**config.mk**
```make
export PLATFORM = ihp-sg13g2
export DESIGN_NAME = iobs_port
export DESIGN_NICKNAME = d
export VERILOG_FILES = /design/src/rtl/iobs_port.sv
export SDC_FILE = /design/constraint.sdc
export NUM_CORES = 1
export LEC_CHECK = 0
export BUFFER_PORTS_ARGS = -buffer_cell sg13g2_buf_2
export CORE_AREA = 20 20 83 86
export CTS_BUF_LIST = sg13g2_buf_4 sg13g2_buf_8 sg13g2_buf_16
export CTS_CLUSTER_SIZE = 6
export DETAILED_ROUTE_END_ITERATION = 8
export DIE_AREA = 0 0 103 106
export PLACE_DENSITY = 0.49
export SLEW_MARGIN = 0
export SYNTH_ARGS = -nofsm -noshare
export SYNTH_HDL_FRONTEND = slang
export SYNTH_SLANG_ARGS = --single-unit
export TNS_END_PERCENT = 5
```
**constraint.sdc**
```tcl
create_clock -name CLK -period 0.9 [get_ports CLK]
set_input_delay 0.18 -clock CLK [delete_from_list [all_inputs] [get_ports CLK]]
set_output_delay 0.18 -clock CLK [all_outputs]
set_load 0.02 [all_outputs]
```
**src/rtl/iobs_port.sv**
```systemverilog
// CPU-side I/O bus slave port: turns CPU I/O cycles into single PDS master requests.
// Optional macro IOBS_POSTED_WRITE_EN terminates writes early and finishes them in the background.
module iobs_port (
   input  logic       CLK,
   input  logic       RES,
   input  logic       BACT,
   input  logic       IOCS,
   input  logic       CPU_RnW,
   input  logic       CPU_LDS,
   input  logic       CPU_UDS,
   input  logic       IOACT,
   input  logic       IODONE,
   output logic       IOReady,
   output logic       ALE1,
   output logic       IOREQ,
   output logic       IORW,
   output logic       IOLDS,
   output logic       IOUDS,
   output logic       PWPending,
   output logic [1:0] dbg_state_o
);

   // Handshake: IOREQ is held until the master shows IOACT (synchronized); completion is
   // IODONE while in ACT, and the port waits for IOACT to drop before the next request.
   typedef enum logic [1:0] {ST_IDLE, ST_REQ, ST_ACT, ST_WAIT} state_t;

   state_t state_q, state_d;
   logic   ioact_meta_q, ioacts_q, iodone_meta_q, iodones_q;
   logic   taken_q, taken_d;
   logic   ready_q, ready_d;
   logic   iorw_q, iorw_d, iolds_q, iolds_d, iouds_q, iouds_d;
   logic   accept, posted_acc, finish, ready_now, live;

   always_comb begin
      accept = (state_q == ST_IDLE) && BACT && IOCS && !taken_q && !ioacts_q;
      finish = (state_q == ST_WAIT) && !ioacts_q;
`ifdef IOBS_POSTED_WRITE_EN
      posted_acc = accept && !CPU_RnW;
      // Posted writes already got their IOReady at acceptance.
      ready_now  = (state_q == ST_ACT) && iodones_q && taken_q && BACT && iorw_q;
`else
      posted_acc = 1'b0;
      ready_now  = (state_q == ST_ACT) && iodones_q && taken_q && BACT;
`endif
   end

   always_comb begin
      state_d = state_q;
      case (state_q)
         ST_IDLE: if (accept)     state_d = ST_REQ;
         ST_REQ:  if (ioacts_q)   state_d = ST_ACT;
         ST_ACT:  if (iodones_q)  state_d = ST_WAIT;
         ST_WAIT: if (!ioacts_q)  state_d = ST_IDLE;
         default:                 state_d = ST_IDLE;
      endcase

      taken_d = BACT ? (taken_q | accept) : 1'b0;
      ready_d = BACT ? (ready_q | posted_acc | ready_now) : 1'b0;

      iorw_d  = iorw_q;
      iolds_d = iolds_q;
      iouds_d = iouds_q;
      if (accept) begin
         iorw_d  = CPU_RnW;
         iolds_d = CPU_LDS;
         iouds_d = CPU_UDS;
      end else if (finish) begin
         iorw_d  = 1'b0;
         iolds_d = 1'b0;
         iouds_d = 1'b0;
      end
   end

   always_ff @(posedge CLK) begin
      if (RES) begin
         state_q       <= ST_IDLE;
         ioact_meta_q  <= 1'b0;
         ioacts_q      <= 1'b0;
         iodone_meta_q <= 1'b0;
         iodones_q     <= 1'b0;
         taken_q       <= 1'b0;
         ready_q       <= 1'b0;
         iorw_q        <= 1'b0;
         iolds_q       <= 1'b0;
         iouds_q       <= 1'b0;
      end else begin
         state_q       <= state_d;
         ioact_meta_q  <= IOACT;
         ioacts_q      <= ioact_meta_q;
         iodone_meta_q <= IODONE;
         iodones_q     <= iodone_meta_q;
         taken_q       <= taken_d;
         ready_q       <= ready_d;
         iorw_q        <= iorw_d;
         iolds_q       <= iolds_d;
         iouds_q       <= iouds_d;
      end
   end

`ifdef IOBS_POSTED_WRITE_EN
   logic pw_q, pw_d;

   always_comb begin
      pw_d = pw_q;
      if (accept)      pw_d = posted_acc;
      else if (finish) pw_d = 1'b0;
   end

   always_ff @(posedge CLK) begin
      if (RES) pw_q <= 1'b0;
      else     pw_q <= pw_d;
   end

   assign PWPending = !RES && pw_q;
`else
   assign PWPending = 1'b0;
`endif

   // Every output is forced low for the whole reset cycle, not just after it.
   assign live        = !RES;
   assign ALE1        = live && accept;
   assign IOREQ       = live && (state_q == ST_REQ);
   assign IORW        = live && iorw_q;
   assign IOLDS       = live && iolds_q;
   assign IOUDS       = live && iouds_q;
   assign IOReady     = live && BACT && (ready_q || ready_now);
   assign dbg_state_o = state_q;

endmodule

```
==> results of run 1 <==
## repair_timing
| action | CTS | global route |
|---|---|---|
| setup buffers | 3 | 0 |
| gates resized for setup | 5 | 0 |
| pin swaps | 4 | 1 |
| hold buffers | 0 | 0 |
| gates cloned | 0 | 0 |
| setup endpoints to repair | 3 | 3 |
## flip-flops by register name (all words and copies together) (netlist names)
signal,cells
dbg_state_o,2
iouds_q,1
ioacts_q,1
ioact_meta_q,1
iolds_q,1
ready_q,1
iodone_meta_q,1
iodones_q,1
iorw_q,1
taken_q,1
## power groups by stage
stage | clock network [mW] | logic, mW | registers, mW
4_1_cts | 0.245 | 0.0959 | 0.691
5_1_grt | 0.263 | 0.105 | 0.692
3_3_place_gp | 0 | 0.0912 | 0.698
3_5_place_dp | 0 | 0.0910 | 0.698
6_report | 0.230 | 0.0949 | 0.692
2_1_floorplan | 0 | 0.0558 | 0.700
## through the flow
step	setup TNS, ns	hold WS (ns)	worst slack, ns	instance area, µm²	util [%]
after floorplan	0	0.246	0.0615	1050	-
after global placement	0	0.247	0.0938	1220	32.3
after detailed placement	0	0.249	0.0805	1220	32.3
after CTS	-0.0583	0.150	-0.0284	1300	34.4
after global routing	-0.231	0.144	-0.116	1300	34.4
final	-0.0455	0.158	-0.0238	1300	34.4
## layout make-up
cell class                      instances  area (µm²)  share of cell area (%)
Tie cell                               12        87.1                    6.70
Multi-Input combinational cell         37         385                    29.6
Inverter                                3        18.1                    1.40
Sequential cell                        11         546                    42.0
Clock inverter                          1        5.44                   0.419
Timing Repair Buffer                   23         214                    16.5
Clock buffer                            3        43.5                    3.35
## cell families (layout without fill, tap and decap cells)
group                  Yosys count  count (layout)  synth area share (%)
AO/OA/AOI/OAI                    6               6                  5.58
other                            2              12                  1.49
flip-flops                      11              11                  55.2
buffers and inverters            5              30                  3.90
multiplexers                     4               4                  7.43
AND/OR/NAND/NOR                 27              27                  26.4
## critical path, delay by kind of cell (launching register included)
kind                   cells  cell delay [ns]
flip-flops                 1             0.21
buffers and inverters      2             0.15
AND/OR/NAND/NOR            1             0.12
AO/OA/AOI/OAI              1             0.10
## Yosys cell counts (2+ instances only)
cell              n  area share [%]
sg13g2_a21oi_1    5             4.6
sg13g2_nand2b_1   2             1.9
sg13g2_and2_1     3             2.8
sg13g2_nor2b_1   10             9.3
sg13g2_nand2_1    2             1.5
sg13g2_inv_1      3             1.7
sg13g2_nor2_2     2             2.2
sg13g2_dfrbpq_1  11              55
sg13g2_nand3b_1   2             2.6
sg13g2_mux2_1     4             7.4
## final timing paths
| kind | startpoint | to | slack [ns] | cells after the start |
|---|---|---|---|---|
| max reg2reg | dbg_state_o[0] | iorw_q | 0.10 | 4 |
| max | dbg_state_o[0] | IOReady | -0.02 | 4 |
| min | IODONE | iodone_meta_q | 0.16 | 2 |
| min reg2reg | ioact_meta_q | ioacts_q | 0.26 | 1 |
## metal layers
layer   part of all wire [%]  vias up  routed length [µm]
Metal1                     -      243                   -
Metal2                    52      187                 887
Metal3                    48        0                 821
Metal4                     0        0                   0
Metal5                     0        -                   0
==> metrics.txt, run 1 <==
# TYPE chip_impl_metric gauge
chip_impl_metric{name="start_util",unit="%"} 25.9
chip_impl_metric{name="final_period_minus_worst_setup_slack",unit="ns"} 0.924
chip_impl_metric{name="area_growth",unit="%"} 33.1
chip_impl_metric{name="worstPathArrival",unit="ns"} 0.74
chip_impl_metric{name="global_route_total_usage_across_every_layer",unit="%"} 2.46
chip_impl_metric{name="maxClockFrequency",unit="MHz"} 1080
chip_impl_info{name="critPathSlowestCell",value="sg13g2_dfrbpq_2"} 1
chip_impl_metric{name="detailedRoute.firstPassIterationCount",unit=""} 3
chip_impl_info{name="min_path_type",value="primary input to flop"} 1
chip_impl_metric{name="power.switching_fraction",unit="%"} 15.2
chip_impl_info{name="final_cell_mix",value="sg13g2_buf_2, sg13g2_tiehi, sg13g2_nor2b_1, sg13g2_dfrbpq_1"} 1
chip_impl_metric{name="power_frac_seq",unit="%"} 68.0
chip_impl_metric{name="drt.antenna.violating_nets",unit=""} 0
chip_impl_metric{name="slew_viol_final",unit=""} 0
chip_impl_metric{name="power.clock.fraction",unit="%"} 22.6
chip_impl_metric{name="detail_route.drc_violations",unit=""} 0
chip_impl_metric{name="synth.yosys.seq_area_share",unit="%"} 55.2
chip_impl_info{name="mostFrequentLayoutCell",value="sg13g2_buf_2"} 1
chip_impl_info{name="clock-root-buffer",value="sg13g2_buf_4"} 1
chip_impl_metric{name="synth.ff_latch_count",unit=""} 11
chip_impl_info{name="violations",value="setup timing"} 1
chip_impl_metric{name="fp.dieArea",unit="mm²"} 0.0109
chip_impl_metric{name="post-route-period-util",unit="%"} 103
chip_impl_metric{name="fillerInstances",unit=""} 266
chip_impl_metric{name="cts_made_buffers",unit=""} 3
chip_impl_metric{name="crit_path_max_incr_delay",unit="ns"} 0.21
chip_impl_metric{name="drtIter0Drc",unit=""} 22
chip_impl_metric{name="fanout_violations",unit=""} 0
chip_impl_metric{name="avgRoutedWirePerCell",unit="µm"} 19.0
chip_impl_metric{name="port_buffers",unit=""} 16
chip_impl_metric{name="clock_sink_count",unit=""} 11
chip_impl_info{name="crit_path_cell_trace",value="inv_2 -> nand4_1 -> a21oi_1 -> buf_2"} 1
chip_impl_info{name="critPathCaptureType",value="primary output"} 1
chip_impl_metric{name="die_h",unit="µm"} 106
chip_impl_metric{name="wire_length_of_the_first_global_routing_pass",unit="mm"} 2.76
chip_impl_metric{name="use_metal3",unit="%"} 4.41
chip_impl_metric{name="core_area",unit="mm²"} 0.00377
chip_impl_info{name="run_status",value="complete, but fails checks"} 1
chip_impl_metric{name="routed_wl",unit="mm"} 1.71
chip_impl_metric{name="final_hold_vios",unit=""} 0
chip_impl_metric{name="synthesis.instances",unit=""} 55
chip_impl_metric{name="final_net_count",unit=""} 100
chip_impl_metric{name="p_comb_share",unit="%"} 9.3
chip_impl_info{name="gr-max-usage-layer",value="Metal2"} 1
chip_impl_metric{name="worst_skew_pair.late_latency",unit="ns"} 0.17
chip_impl_metric{name="power-per-cell-area",unit="mW/mm²"} 783
chip_impl_metric{name="net-switching-power",unit="mW"} 0.154
chip_impl_metric{name="via_per_inst",unit=""} 4.78
chip_impl_info{name="synth_flop_cell",value="sg13g2_dfrbpq_1"} 1
chip_impl_metric{name="grt.metal2_usage",unit="%"} 5.56
chip_impl_metric{name="post_synth_num_cell_types",unit=""} 21
chip_impl_metric{name="ports_placed_on_the_boundary",unit=""} 18
chip_impl_metric{name="largest_net_degree_at_the_start_of_global_routing",unit=""} 9
chip_impl_metric{name="internal_power",unit="mW"} 0.862
chip_impl_metric{name="antennaDiodeCount",unit=""} 0
chip_impl_metric{name="vdd_drop_max",unit="µV"} 3160
chip_impl_metric{name="max_cap_viol_count",unit=""} 0
chip_impl_metric{name="setup_ws",unit="ns"} -0.0238
chip_impl_info{name="tritoncts",value="built"} 1
chip_impl_metric{name="p_leak",unit="nW"} 157
chip_impl_info{name="rsz_0062_raised_after_global_routing",value="yes"} 1
chip_impl_info{name="setup.worst_path.class",value="flop to primary output"} 1
chip_impl_metric{name="gp_congestion",unit=""} 0.477
chip_impl_metric{name="ctsLongestPathBuffers",unit=""} 2
chip_impl_metric{name="rows",unit=""} 16
chip_impl_metric{name="routed-via-count",unit=""} 430
chip_impl_metric{name="floorplan.die.width",unit="µm"} 103
chip_impl_metric{name="grt.overflow.total",unit=""} 0
chip_impl_metric{name="fraction_of_final_layout_cells_sized_beyond_drive_strength_1",unit="%"} 33.3
chip_impl_metric{name="ys_warn_count",unit=""} 1
chip_impl_metric{name="timing.max_slew.rel_slack",unit="%"} 94.7
chip_impl_metric{name="syn-cell-area",unit="µm²"} 976
chip_impl_metric{name="setup_viol_count_final",unit=""} 2
chip_impl_metric{name="p_total",unit="mW"} 1.02
chip_impl_metric{name="clock-skew-final",unit="ns"} 0.000688
chip_impl_metric{name="dpl.hpwl",unit="mm"} 1.34
chip_impl_metric{name="timing.critical_path.required",unit="ns"} 0.72
chip_impl_metric{name="via_count_of_the_first_global_routing_pass",unit=""} 475
chip_impl_metric{name="fin_cells",unit=""} 90
chip_impl_metric{name="tapcell.inserted",unit=""} 0
chip_impl_metric{name="synth_area_per_cell",unit="µm²"} 17.7
chip_impl_metric{name="grtUsagemetal4",unit="%"} 0
chip_impl_info{name="setup.worst_path.start_class",value="flop"} 1
chip_impl_metric{name="placedCellCount",unit=""} 83
chip_impl_metric{name="ctsHtreeMaxLevel",unit=""} 1
chip_impl_metric{name="clk_transition_reported_paths",unit="ns"} 0.04
chip_impl_metric{name="critPathMaxFanout",unit=""} 4
chip_impl_metric{name="grt_antenna_before_repair",unit=""} 0
chip_impl_metric{name="tightestPinTransition",unit="ns"} 0.134
No activity file was read; power rests on OpenSTA's default activity.
==> run 2, diff against run 1 <==
==> constraint.sdc (replaced) <==
create_clock -name CLK -period 0.9 [get_ports CLK]
set_input_delay 0.09 -clock CLK [delete_from_list [all_inputs] [get_ports CLK]]
set_output_delay 0.09 -clock CLK [all_outputs]
set_load 0.02 [all_outputs]
==> run 2 against run 1 <==
  * Utilization increased by 0.24 points
  * Clock skew about the same
  * Clock power about the same
  * The flow now finishes without violations
  * Hold slack got worse by 0.092 ns
  * Non-clock buffer count grew 3
  * Maximum frequency grew 10%
  * Sequential power hardly changed
  * Setup slack improved by 0.084 ns
  * Combinational power decreased by 2%
  * Final cell count rose by 3.3%
==> metrics.txt, run 2 (synthesis gave the netlist of run 1 again) <==
# TYPE chip_impl_metric gauge
chip_impl_info{name="run_status",value="finished, final reports clean"} 1
chip_impl_info{name="mostFrequentLayoutCell",value="sg13g2_buf_2"} 1
chip_impl_metric{name="antennaDiodeCount",unit=""} 0
chip_impl_metric{name="multi_input_area",unit="µm²"} 385
chip_impl_metric{name="area_growth",unit="%"} 34.0
chip_impl_metric{name="die_h",unit="µm"} 106
chip_impl_metric{name="via_count_of_the_first_global_routing_pass",unit=""} 450
chip_impl_metric{name="clock-skew-final",unit="ns"} 0.000191
chip_impl_info{name="gr-max-usage-layer",value="Metal2"} 1
chip_impl_metric{name="clock_sink_count",unit=""} 11
chip_impl_metric{name="final_hold_vios",unit=""} 0
chip_impl_metric{name="seq_area",unit="µm²"} 546
chip_impl_metric{name="fanout_violations",unit=""} 0
chip_impl_metric{name="setup_ws",unit="ns"} 0.0603
chip_impl_metric{name="drt.antenna.violating_nets",unit=""} 0
chip_impl_metric{name="dpl.hpwl",unit="mm"} 1.37
chip_impl_metric{name="avgRoutedWirePerCell",unit="µm"} 19.1
chip_impl_metric{name="tightestPinTransition",unit="ns"} 0.136
chip_impl_metric{name="post_cts_hold_buffer_count",unit=""} 0
chip_impl_metric{name="tapcell.inserted",unit=""} 0
chip_impl_metric{name="slew_viol_final",unit=""} 0
chip_impl_metric{name="timing.setup.tns",unit="ns"} 0
chip_impl_metric{name="layout.core_utilization",unit="%"} 34.7
chip_impl_info{name="crit_path_cell_trace",value="inv_4 -> nand4_1 -> a21oi_1 -> buf_2"} 1
chip_impl_metric{name="rows",unit=""} 16
chip_impl_metric{name="vdd_drop_max",unit="µV"} 5640
chip_impl_metric{name="final.hold.worst_slack",unit="ns"} 0.0661
chip_impl_metric{name="gp_congestion",unit=""} 0.482
chip_impl_metric{name="port_buffers",unit=""} 16
chip_impl_metric{name="via_per_inst",unit=""} 4.60
chip_impl_metric{name="placed_cell_area",unit="mm²"} 0.00120
chip_impl_info{name="clock-root-buffer",value="sg13g2_buf_4"} 1
chip_impl_metric{name="placedCellCount",unit=""} 82
chip_impl_metric{name="fraction_of_final_layout_cells_sized_beyond_drive_strength_1",unit="%"} 31.2
chip_impl_info{name="min_path_type",value="primary input to flop"} 1
chip_impl_metric{name="largest_register_ff_count",unit=""} 2
chip_impl_info{name="setup.worst_path.start_class",value="flop"} 1
chip_impl_metric{name="ctsHtreeMaxLevel",unit=""} 1
chip_impl_metric{name="max_cap_viol_count",unit=""} 0
chip_impl_metric{name="start_util",unit="%"} 25.9
chip_impl_metric{name="place_ws",unit="ns"} 0.105
chip_impl_metric{name="cts_made_buffers",unit=""} 3
chip_impl_metric{name="fillerInstances",unit=""} 250
chip_impl_metric{name="worstPathArrival",unit="ns"} 0.75
chip_impl_metric{name="crit_path_max_incr_delay",unit="ns"} 0.22
chip_impl_metric{name="drtIter0Drc",unit=""} 32
chip_impl_metric{name="grt.overflow.total",unit=""} 0
chip_impl_info{name="rsz_0062_raised_after_global_routing",value="yes"} 1
chip_impl_metric{name="routed-via-count",unit=""} 428
chip_impl_metric{name="setup_viol_count_final",unit=""} 0
chip_impl_metric{name="detail_route.drc_violations",unit=""} 0
chip_impl_info{name="tritoncts",value="built"} 1
chip_impl_metric{name="post-route-period-util",unit="%"} 93.3
chip_impl_metric{name="floorplan.die.width",unit="µm"} 103
chip_impl_metric{name="grt_antenna_before_repair",unit=""} 0
chip_impl_metric{name="use_metal3",unit="%"} 4.28
chip_impl_metric{name="fin_cells",unit=""} 93
chip_impl_metric{name="worst_skew_pair.late_latency",unit="ns"} 0.17
chip_impl_metric{name="critPathMaxFanout",unit=""} 5
chip_impl_metric{name="timing.critical_path.required",unit="ns"} 0.81
chip_impl_info{name="critPathCaptureType",value="primary output"} 1
chip_impl_metric{name="largest_net_degree_at_the_start_of_global_routing",unit=""} 9
chip_impl_metric{name="clk_transition_reported_paths",unit="ns"} 0.04
chip_impl_info{name="final_cell_mix",value="sg13g2_buf_2, sg13g2_tiehi, sg13g2_nor2b_1, sg13g2_buf_1, sg13g2_dfrbpq_1"} 1
chip_impl_metric{name="routed_wl",unit="mm"} 1.78
chip_impl_metric{name="detailedRoute.firstPassIterationCount",unit=""} 2
chip_impl_metric{name="ctsLongestPathBuffers",unit=""} 2
chip_impl_metric{name="core_area",unit="mm²"} 0.00377
chip_impl_metric{name="power-per-cell-area",unit="mW/mm²"} 779
chip_impl_metric{name="final_period_minus_worst_setup_slack",unit="ns"} 0.840
chip_impl_metric{name="grt.metal2_usage",unit="%"} 5.15
chip_impl_metric{name="p_total",unit="mW"} 1.02
chip_impl_metric{name="wire_length_of_the_first_global_routing_pass",unit="mm"} 2.65
chip_impl_info{name="critPathSlowestCell",value="sg13g2_dfrbpq_2"} 1
chip_impl_metric{name="grtUsagemetal4",unit="%"} 0
chip_impl_metric{name="timing.max_slew.rel_slack",unit="%"} 94.6
chip_impl_metric{name="final_net_count",unit=""} 103
chip_impl_metric{name="global_route_total_usage_across_every_layer",unit="%"} 2.33
chip_impl_info{name="setup.worst_path.class",value="flop to primary output"} 1
chip_impl_metric{name="fp.dieArea",unit="mm²"} 0.0109
chip_impl_metric{name="finish.instance_area",unit="mm²"} 0.00131
chip_impl_metric{name="p_leak",unit="nW"} 160
chip_impl_metric{name="setup.reg_to_reg.worst_slack",unit="ns"} 0.08
chip_impl_metric{name="maxClockFrequency",unit="MHz"} 1190
chip_impl_metric{name="ports_placed_on_the_boundary",unit=""} 18
run 2: cell types whose count changed in the layout (fill, tap and decap cells not counted):
cell          change
sg13g2_inv_2      -1
sg13g2_inv_4      +1
sg13g2_buf_8      -1
sg13g2_buf_1      +4
run 2: path summary, 6_finish.rpt:
| kind | endpoint | start | depth (start not counted) |
|---|---|---|---|
| max reg2reg | iorw_q | dbg_state_o[0] | 4 |
| min | ioact_meta_q | IOACT | 2 |
| min reg2reg | iodones_q | iodone_meta_q | 1 |
| max | IOReady | dbg_state_o[0] | 4 |
run 2: final cells by class:
type | count | share of cell area [%]
multi-input cells | 37 | 29.4
clock inverters | 1 | 0.416
tie cells | 12 | 6.66
flip-flops and latches | 11 | 41.7
clock buffers | 3 | 3.33
repair buffers | 26 | 16.8
inverters | 3 | 1.66
run 2: worst max-delay path: cells and delay by family (launching register included):
kind | cells | cell delay [ns]
and+or+nand+nor | 1 | 0.11
buffers and inverters | 2 | 0.14
AOI/OAI and AO/OA | 1 | 0.11
DFF | 1 | 0.22
run 2: power breakdown:
part	internal, mW	switching (mW)	total (mW)
clock network	0.126	0.107	0.233
logic	0.0495	0.0438	0.0934
registers	0.685	0.00761	0.693
total	0.861	0.158	1.02
run 2: layer usage:
| metal | wire (µm) | up-vias | share of wire, % |
|---|---|---|---|
| Metal1 | - | 251 | - |
| Metal2 | 933 | 175 | 53 |
| Metal3 | 826 | 2 | 46 |
| Metal4 | 17 | 0 | 0.96 |
| Metal5 | 0 | - | 0 |
run 2: timing repair:
item | CTS | global route
resized for setup | 2 | 4
setup buffers | 0 | 7
setup endpoints to repair | 2 | 2
pin swaps | 1 | 4
==> run 3, diff against run 2 <==
- ABC_AREA: unset -> 1
- PLACE_DENSITY: 0.49 -> unset
==> run 3 against run 2 <==
  * Combinational power is 18% higher
  * Hold slack improved by 0.0056 ns
  * Utilization grew 0.48 points
  * Critical path type unchanged
  * Highest routed layer is now Metal3
==> metrics.txt, run 3 <==
# TYPE chip_impl_metric gauge
chip_impl_metric{name="synth_area_per_cell",unit="µm²"} 15.2
chip_impl_metric{name="wl_metal2",unit="µm"} 975
chip_impl_info{name="rsz_0062_raised_after_global_routing",value="yes"} 1
chip_impl_metric{name="max_cap_viol_count",unit=""} 0
chip_impl_metric{name="ctsLongestPathBuffers",unit=""} 2
chip_impl_metric{name="p_leak",unit="nW"} 157
chip_impl_metric{name="area_growth",unit="%"} 34.6
chip_impl_metric{name="r2r_cells",unit=""} 7
chip_impl_metric{name="critPathMaxFanout",unit=""} 5
chip_impl_metric{name="largest_register_ff_count",unit=""} 2
chip_impl_metric{name="tightestPinTransition",unit="ns"} 0.133
chip_impl_metric{name="clock_sink_count",unit=""} 11
chip_impl_metric{name="post_synth_xor_area_fraction",unit="%"} 0
chip_impl_metric{name="synth.ff_latch_count",unit=""} 11
chip_impl_metric{name="synth.yosys.seq_area_share",unit="%"} 54.7
chip_impl_metric{name="dpl.hpwl",unit="mm"} 1.45
chip_impl_info{name="dominant_combinational_cell_family_by_area_after_synthesis",value="simple AND/OR/NAND/NOR gates"} 1
chip_impl_metric{name="post-route-period-util",unit="%"} 98.2
chip_impl_metric{name="hold_path_depth",unit=""} 2
chip_impl_info{name="setup.worst_path.class",value="flop to primary output"} 1
chip_impl_metric{name="fillerInstances",unit=""} 255
chip_impl_metric{name="post_cts_hold_buffer_count",unit=""} 0
chip_impl_info{name="crit_start",value="dbg_state_o[0]"} 1
chip_impl_metric{name="final_hold_vios",unit=""} 0
chip_impl_metric{name="ports_placed_on_the_boundary",unit=""} 18
chip_impl_metric{name="synth_top_cell_area_share",unit="%"} 54.7
chip_impl_metric{name="placedCellCount",unit=""} 91
chip_impl_info{name="regToRegEndpoint",value="dbg_state_o[0]"} 1
chip_impl_info{name="clock-root-buffer",value="sg13g2_buf_4"} 1
chip_impl_metric{name="detailedRoute.firstPassIterationCount",unit=""} 4
chip_impl_metric{name="port_buffers",unit=""} 16
chip_impl_metric{name="fraction_of_final_layout_cells_sized_beyond_drive_strength_1",unit="%"} 31.4
chip_impl_info{name="critPathCaptureType",value="primary output"} 1
chip_impl_metric{name="clock-skew-final",unit="ns"} 0.000151
chip_impl_metric{name="metal4_wirelength",unit="µm"} 0
chip_impl_metric{name="vdd_drop_max",unit="µV"} 3700
chip_impl_info{name="synth_flop_cell",value="sg13g2_dfrbpq_1"} 1
chip_impl_metric{name="antennaDiodeCount",unit=""} 0
chip_impl_metric{name="placed_cell_area",unit="mm²"} 0.00120
chip_impl_metric{name="worst_skew_pair.late_latency",unit="ns"} 0.17
chip_impl_metric{name="synthesis.instances",unit=""} 65
chip_impl_info{name="setup.worst_path.start_class",value="flop"} 1
chip_impl_metric{name="final_net_count",unit=""} 112
chip_impl_metric{name="drt.antenna.violating_nets",unit=""} 0
chip_impl_info{name="holdPathEnd",value="ioact_meta_q"} 1
chip_impl_metric{name="ys_warn_count",unit=""} 1
chip_impl_metric{name="routed-via-count",unit=""} 437
chip_impl_metric{name="start_util",unit="%"} 26.1
chip_impl_metric{name="grt_antenna_before_repair",unit=""} 0
chip_impl_metric{name="core_area",unit="mm²"} 0.00377
chip_impl_metric{name="tapcell.inserted",unit=""} 0
chip_impl_metric{name="synth_compound_area_share",unit="%"} 8.84
chip_impl_metric{name="setup.reg_to_reg.worst_slack",unit="ns"} 0.05
chip_impl_metric{name="largest_net_degree_at_the_start_of_global_routing",unit=""} 9
chip_impl_metric{name="post_synth_num_cell_types",unit=""} 17
chip_impl_metric{name="timing.critical_path.required",unit="ns"} 0.81
chip_impl_metric{name="via_count_of_the_first_global_routing_pass",unit=""} 466
chip_impl_metric{name="clk_transition_reported_paths",unit="ns"} 0.04
chip_impl_info{name="synthTopCellsByCount",value="sg13g2_nand2_1, sg13g2_dfrbpq_1, sg13g2_a21oi_1, sg13g2_inv_1, sg13g2_nor2b_1"} 1
chip_impl_metric{name="final_period_minus_worst_setup_slack",unit="ns"} 0.884
chip_impl_metric{name="grt.overflow.total",unit=""} 0
chip_impl_info{name="mostFrequentLayoutCell",value="sg13g2_nand2_1"} 1
chip_impl_info{name="leading_cell_type_by_number_of_instances_after_synthesis",value="sg13g2_nand2_1"} 1
chip_impl_metric{name="ctsHtreeMaxLevel",unit=""} 1
chip_impl_metric{name="slew_viol_final",unit=""} 0
chip_impl_metric{name="global_route_total_usage_across_every_layer",unit="%"} 2.49
chip_impl_metric{name="rows",unit=""} 16
chip_impl_metric{name="avgRoutedWirePerCell",unit="µm"} 18.1
chip_impl_info{name="worstReg2RegStart",value="dbg_state_o[0]"} 1
chip_impl_metric{name="die_h",unit="µm"} 106
chip_impl_metric{name="finish.instance_area",unit="mm²"} 0.00133
chip_impl_info{name="hold_path_origin",value="IOACT"} 1
chip_impl_metric{name="final.hold.worst_slack",unit="ns"} 0.0717
chip_impl_metric{name="power-per-cell-area",unit="mW/mm²"} 778
chip_impl_metric{name="layout.core_utilization",unit="%"} 35.1
chip_impl_metric{name="wl_metal3",unit="µm"} 870
chip_impl_info{name="min_path_type",value="primary input to flop"} 1
chip_impl_info{name="tritoncts",value="built"} 1
chip_impl_metric{name="p_total",unit="mW"} 1.03
chip_impl_metric{name="floorplan.die.width",unit="µm"} 103
chip_impl_metric{name="fp.dieArea",unit="mm²"} 0.0109
chip_impl_info{name="synth_area_leaders",value="sg13g2_dfrbpq_1, sg13g2_nand2_1, sg13g2_a21oi_1"} 1
chip_impl_metric{name="drtIter0Drc",unit=""} 20
chip_impl_metric{name="fin_cells",unit=""} 102
chip_impl_metric{name="synthSimpleGateAreaFrac",unit="%"} 28.4
chip_impl_metric{name="cts_made_buffers",unit=""} 3
chip_impl_metric{name="fanout_violations",unit=""} 0
chip_impl_metric{name="wire_length_of_the_first_global_routing_pass",unit="mm"} 2.84
chip_impl_metric{name="routed_wl",unit="mm"} 1.85
chip_impl_info{name="run_status",value="finished, final reports clean"} 1
chip_impl_metric{name="synthMuxAreaShare",unit="%"} 0
chip_impl_metric{name="timing.max_slew.rel_slack",unit="%"} 94.7
chip_impl_metric{name="via_per_inst",unit=""} 4.28
chip_impl_metric{name="syn-cell-area",unit="µm²"} 985
chip_impl_metric{name="worstPathArrival",unit="ns"} 0.79
chip_impl_metric{name="maxClockFrequency",unit="MHz"} 1130
chip_impl_metric{name="setup_viol_count_final",unit=""} 0
chip_impl_info{name="synth.largest_area_cell",value="sg13g2_dfrbpq_1"} 1
chip_impl_metric{name="detail_route.drc_violations",unit=""} 0
chip_impl_metric{name="gp_congestion",unit=""} 0.525
chip_impl_info{name="final_cell_mix",value="sg13g2_nand2_1, sg13g2_buf_2, sg13g2_tiehi, sg13g2_dfrbpq_1"} 1
-- run 3: changes by cell type after synthesis, moves of 2 or more --
cell             delta
sg13g2_nand2_2      +3
sg13g2_inv_1        +3
sg13g2_nor2b_1      -5
sg13g2_nand2b_1     -2
sg13g2_nand3b_1     -2
sg13g2_nand2_1     +18
sg13g2_and2_1       -3
sg13g2_mux2_1       -4
-- run 3: worst max path at each step --
stage / endpoint / slack (ns)
final: ALE1 / 0.02
after detailed placement: iorw_q / 0.05
after global placement: iolds_q / 0.11
after CTS: IOReady / -0.02
after global routing: ALE1 / -0.04
after floorplan: iolds_q / 0.02
-- run 3: final cells by class --
cell class	instances	area, µm²	area share, %
Timing Repair Buffer	24	221	16.7
Inverter	8	59.9	4.51
Clock inverter	1	5.44	0.410
Sequential cell	11	543	40.9
Multi-Input combinational cell	43	367	27.6
Clock buffer	3	43.5	3.28
Tie cell	12	87.1	6.57
-- run 3: cells by family (layout without fill, tap and decap cells) --
logic type | count (synthesis) | after routing
other | 2 | 12
and+or+nand+nor | 34 | 34
buffers and inverters | 9 | 36
AOI/OAI and AO/OA | 9 | 9
DFF | 11 | 11
-- run 3: stage by stage --
| step | TNS, ns | setup slack, ns |
|---|---|---|
| detailed placement | 0 | 0.0523 |
| global placement | 0 | 0.108 |
| finish | 0 | 0.0159 |
| global route | -0.0825 | -0.0417 |
| CTS | -0.0206 | -0.0206 |
| floorplan | 0 | 0.0213 |
-- run 3: where the power goes --
part | switching (mW) | internal [mW] | total [mW]
sequential | 0.00906 | 0.688 | 0.697
combinational | 0.0607 | 0.0491 | 0.110
clock | 0.0992 | 0.126 | 0.225
-- run 3: worst max-delay path: stages (launching register included) --
cell,delay [ns]
sg13g2_dfrbpq_2,0.21
sg13g2_buf_8,0.09
sg13g2_a21oi_2,0.08
sg13g2_nand2_2,0.07
sg13g2_nor2_2,0.07
sg13g2_buf_2,0.11
-- run 3: repair_timing --
| item | CTS | global route |
|---|---|---|
| setup endpoints to repair | 2 | 3 |
| pin swaps | 2 | 2 |
| setup buffers | 3 | 4 |
| gates resized for setup | 2 | 2 |
-- run 3: layer usage --
| layer | GRT usage [%] | up-vias | share of wire, % |
|---|---|---|---|
| Metal5 | 0 | - | 0 |
| Metal2 | 5.79 | 167 | 53 |
| Metal3 | 4.34 | 0 | 47 |
| Metal1 | - | 270 | - |
| Metal4 | 0 | 0 | 0 |
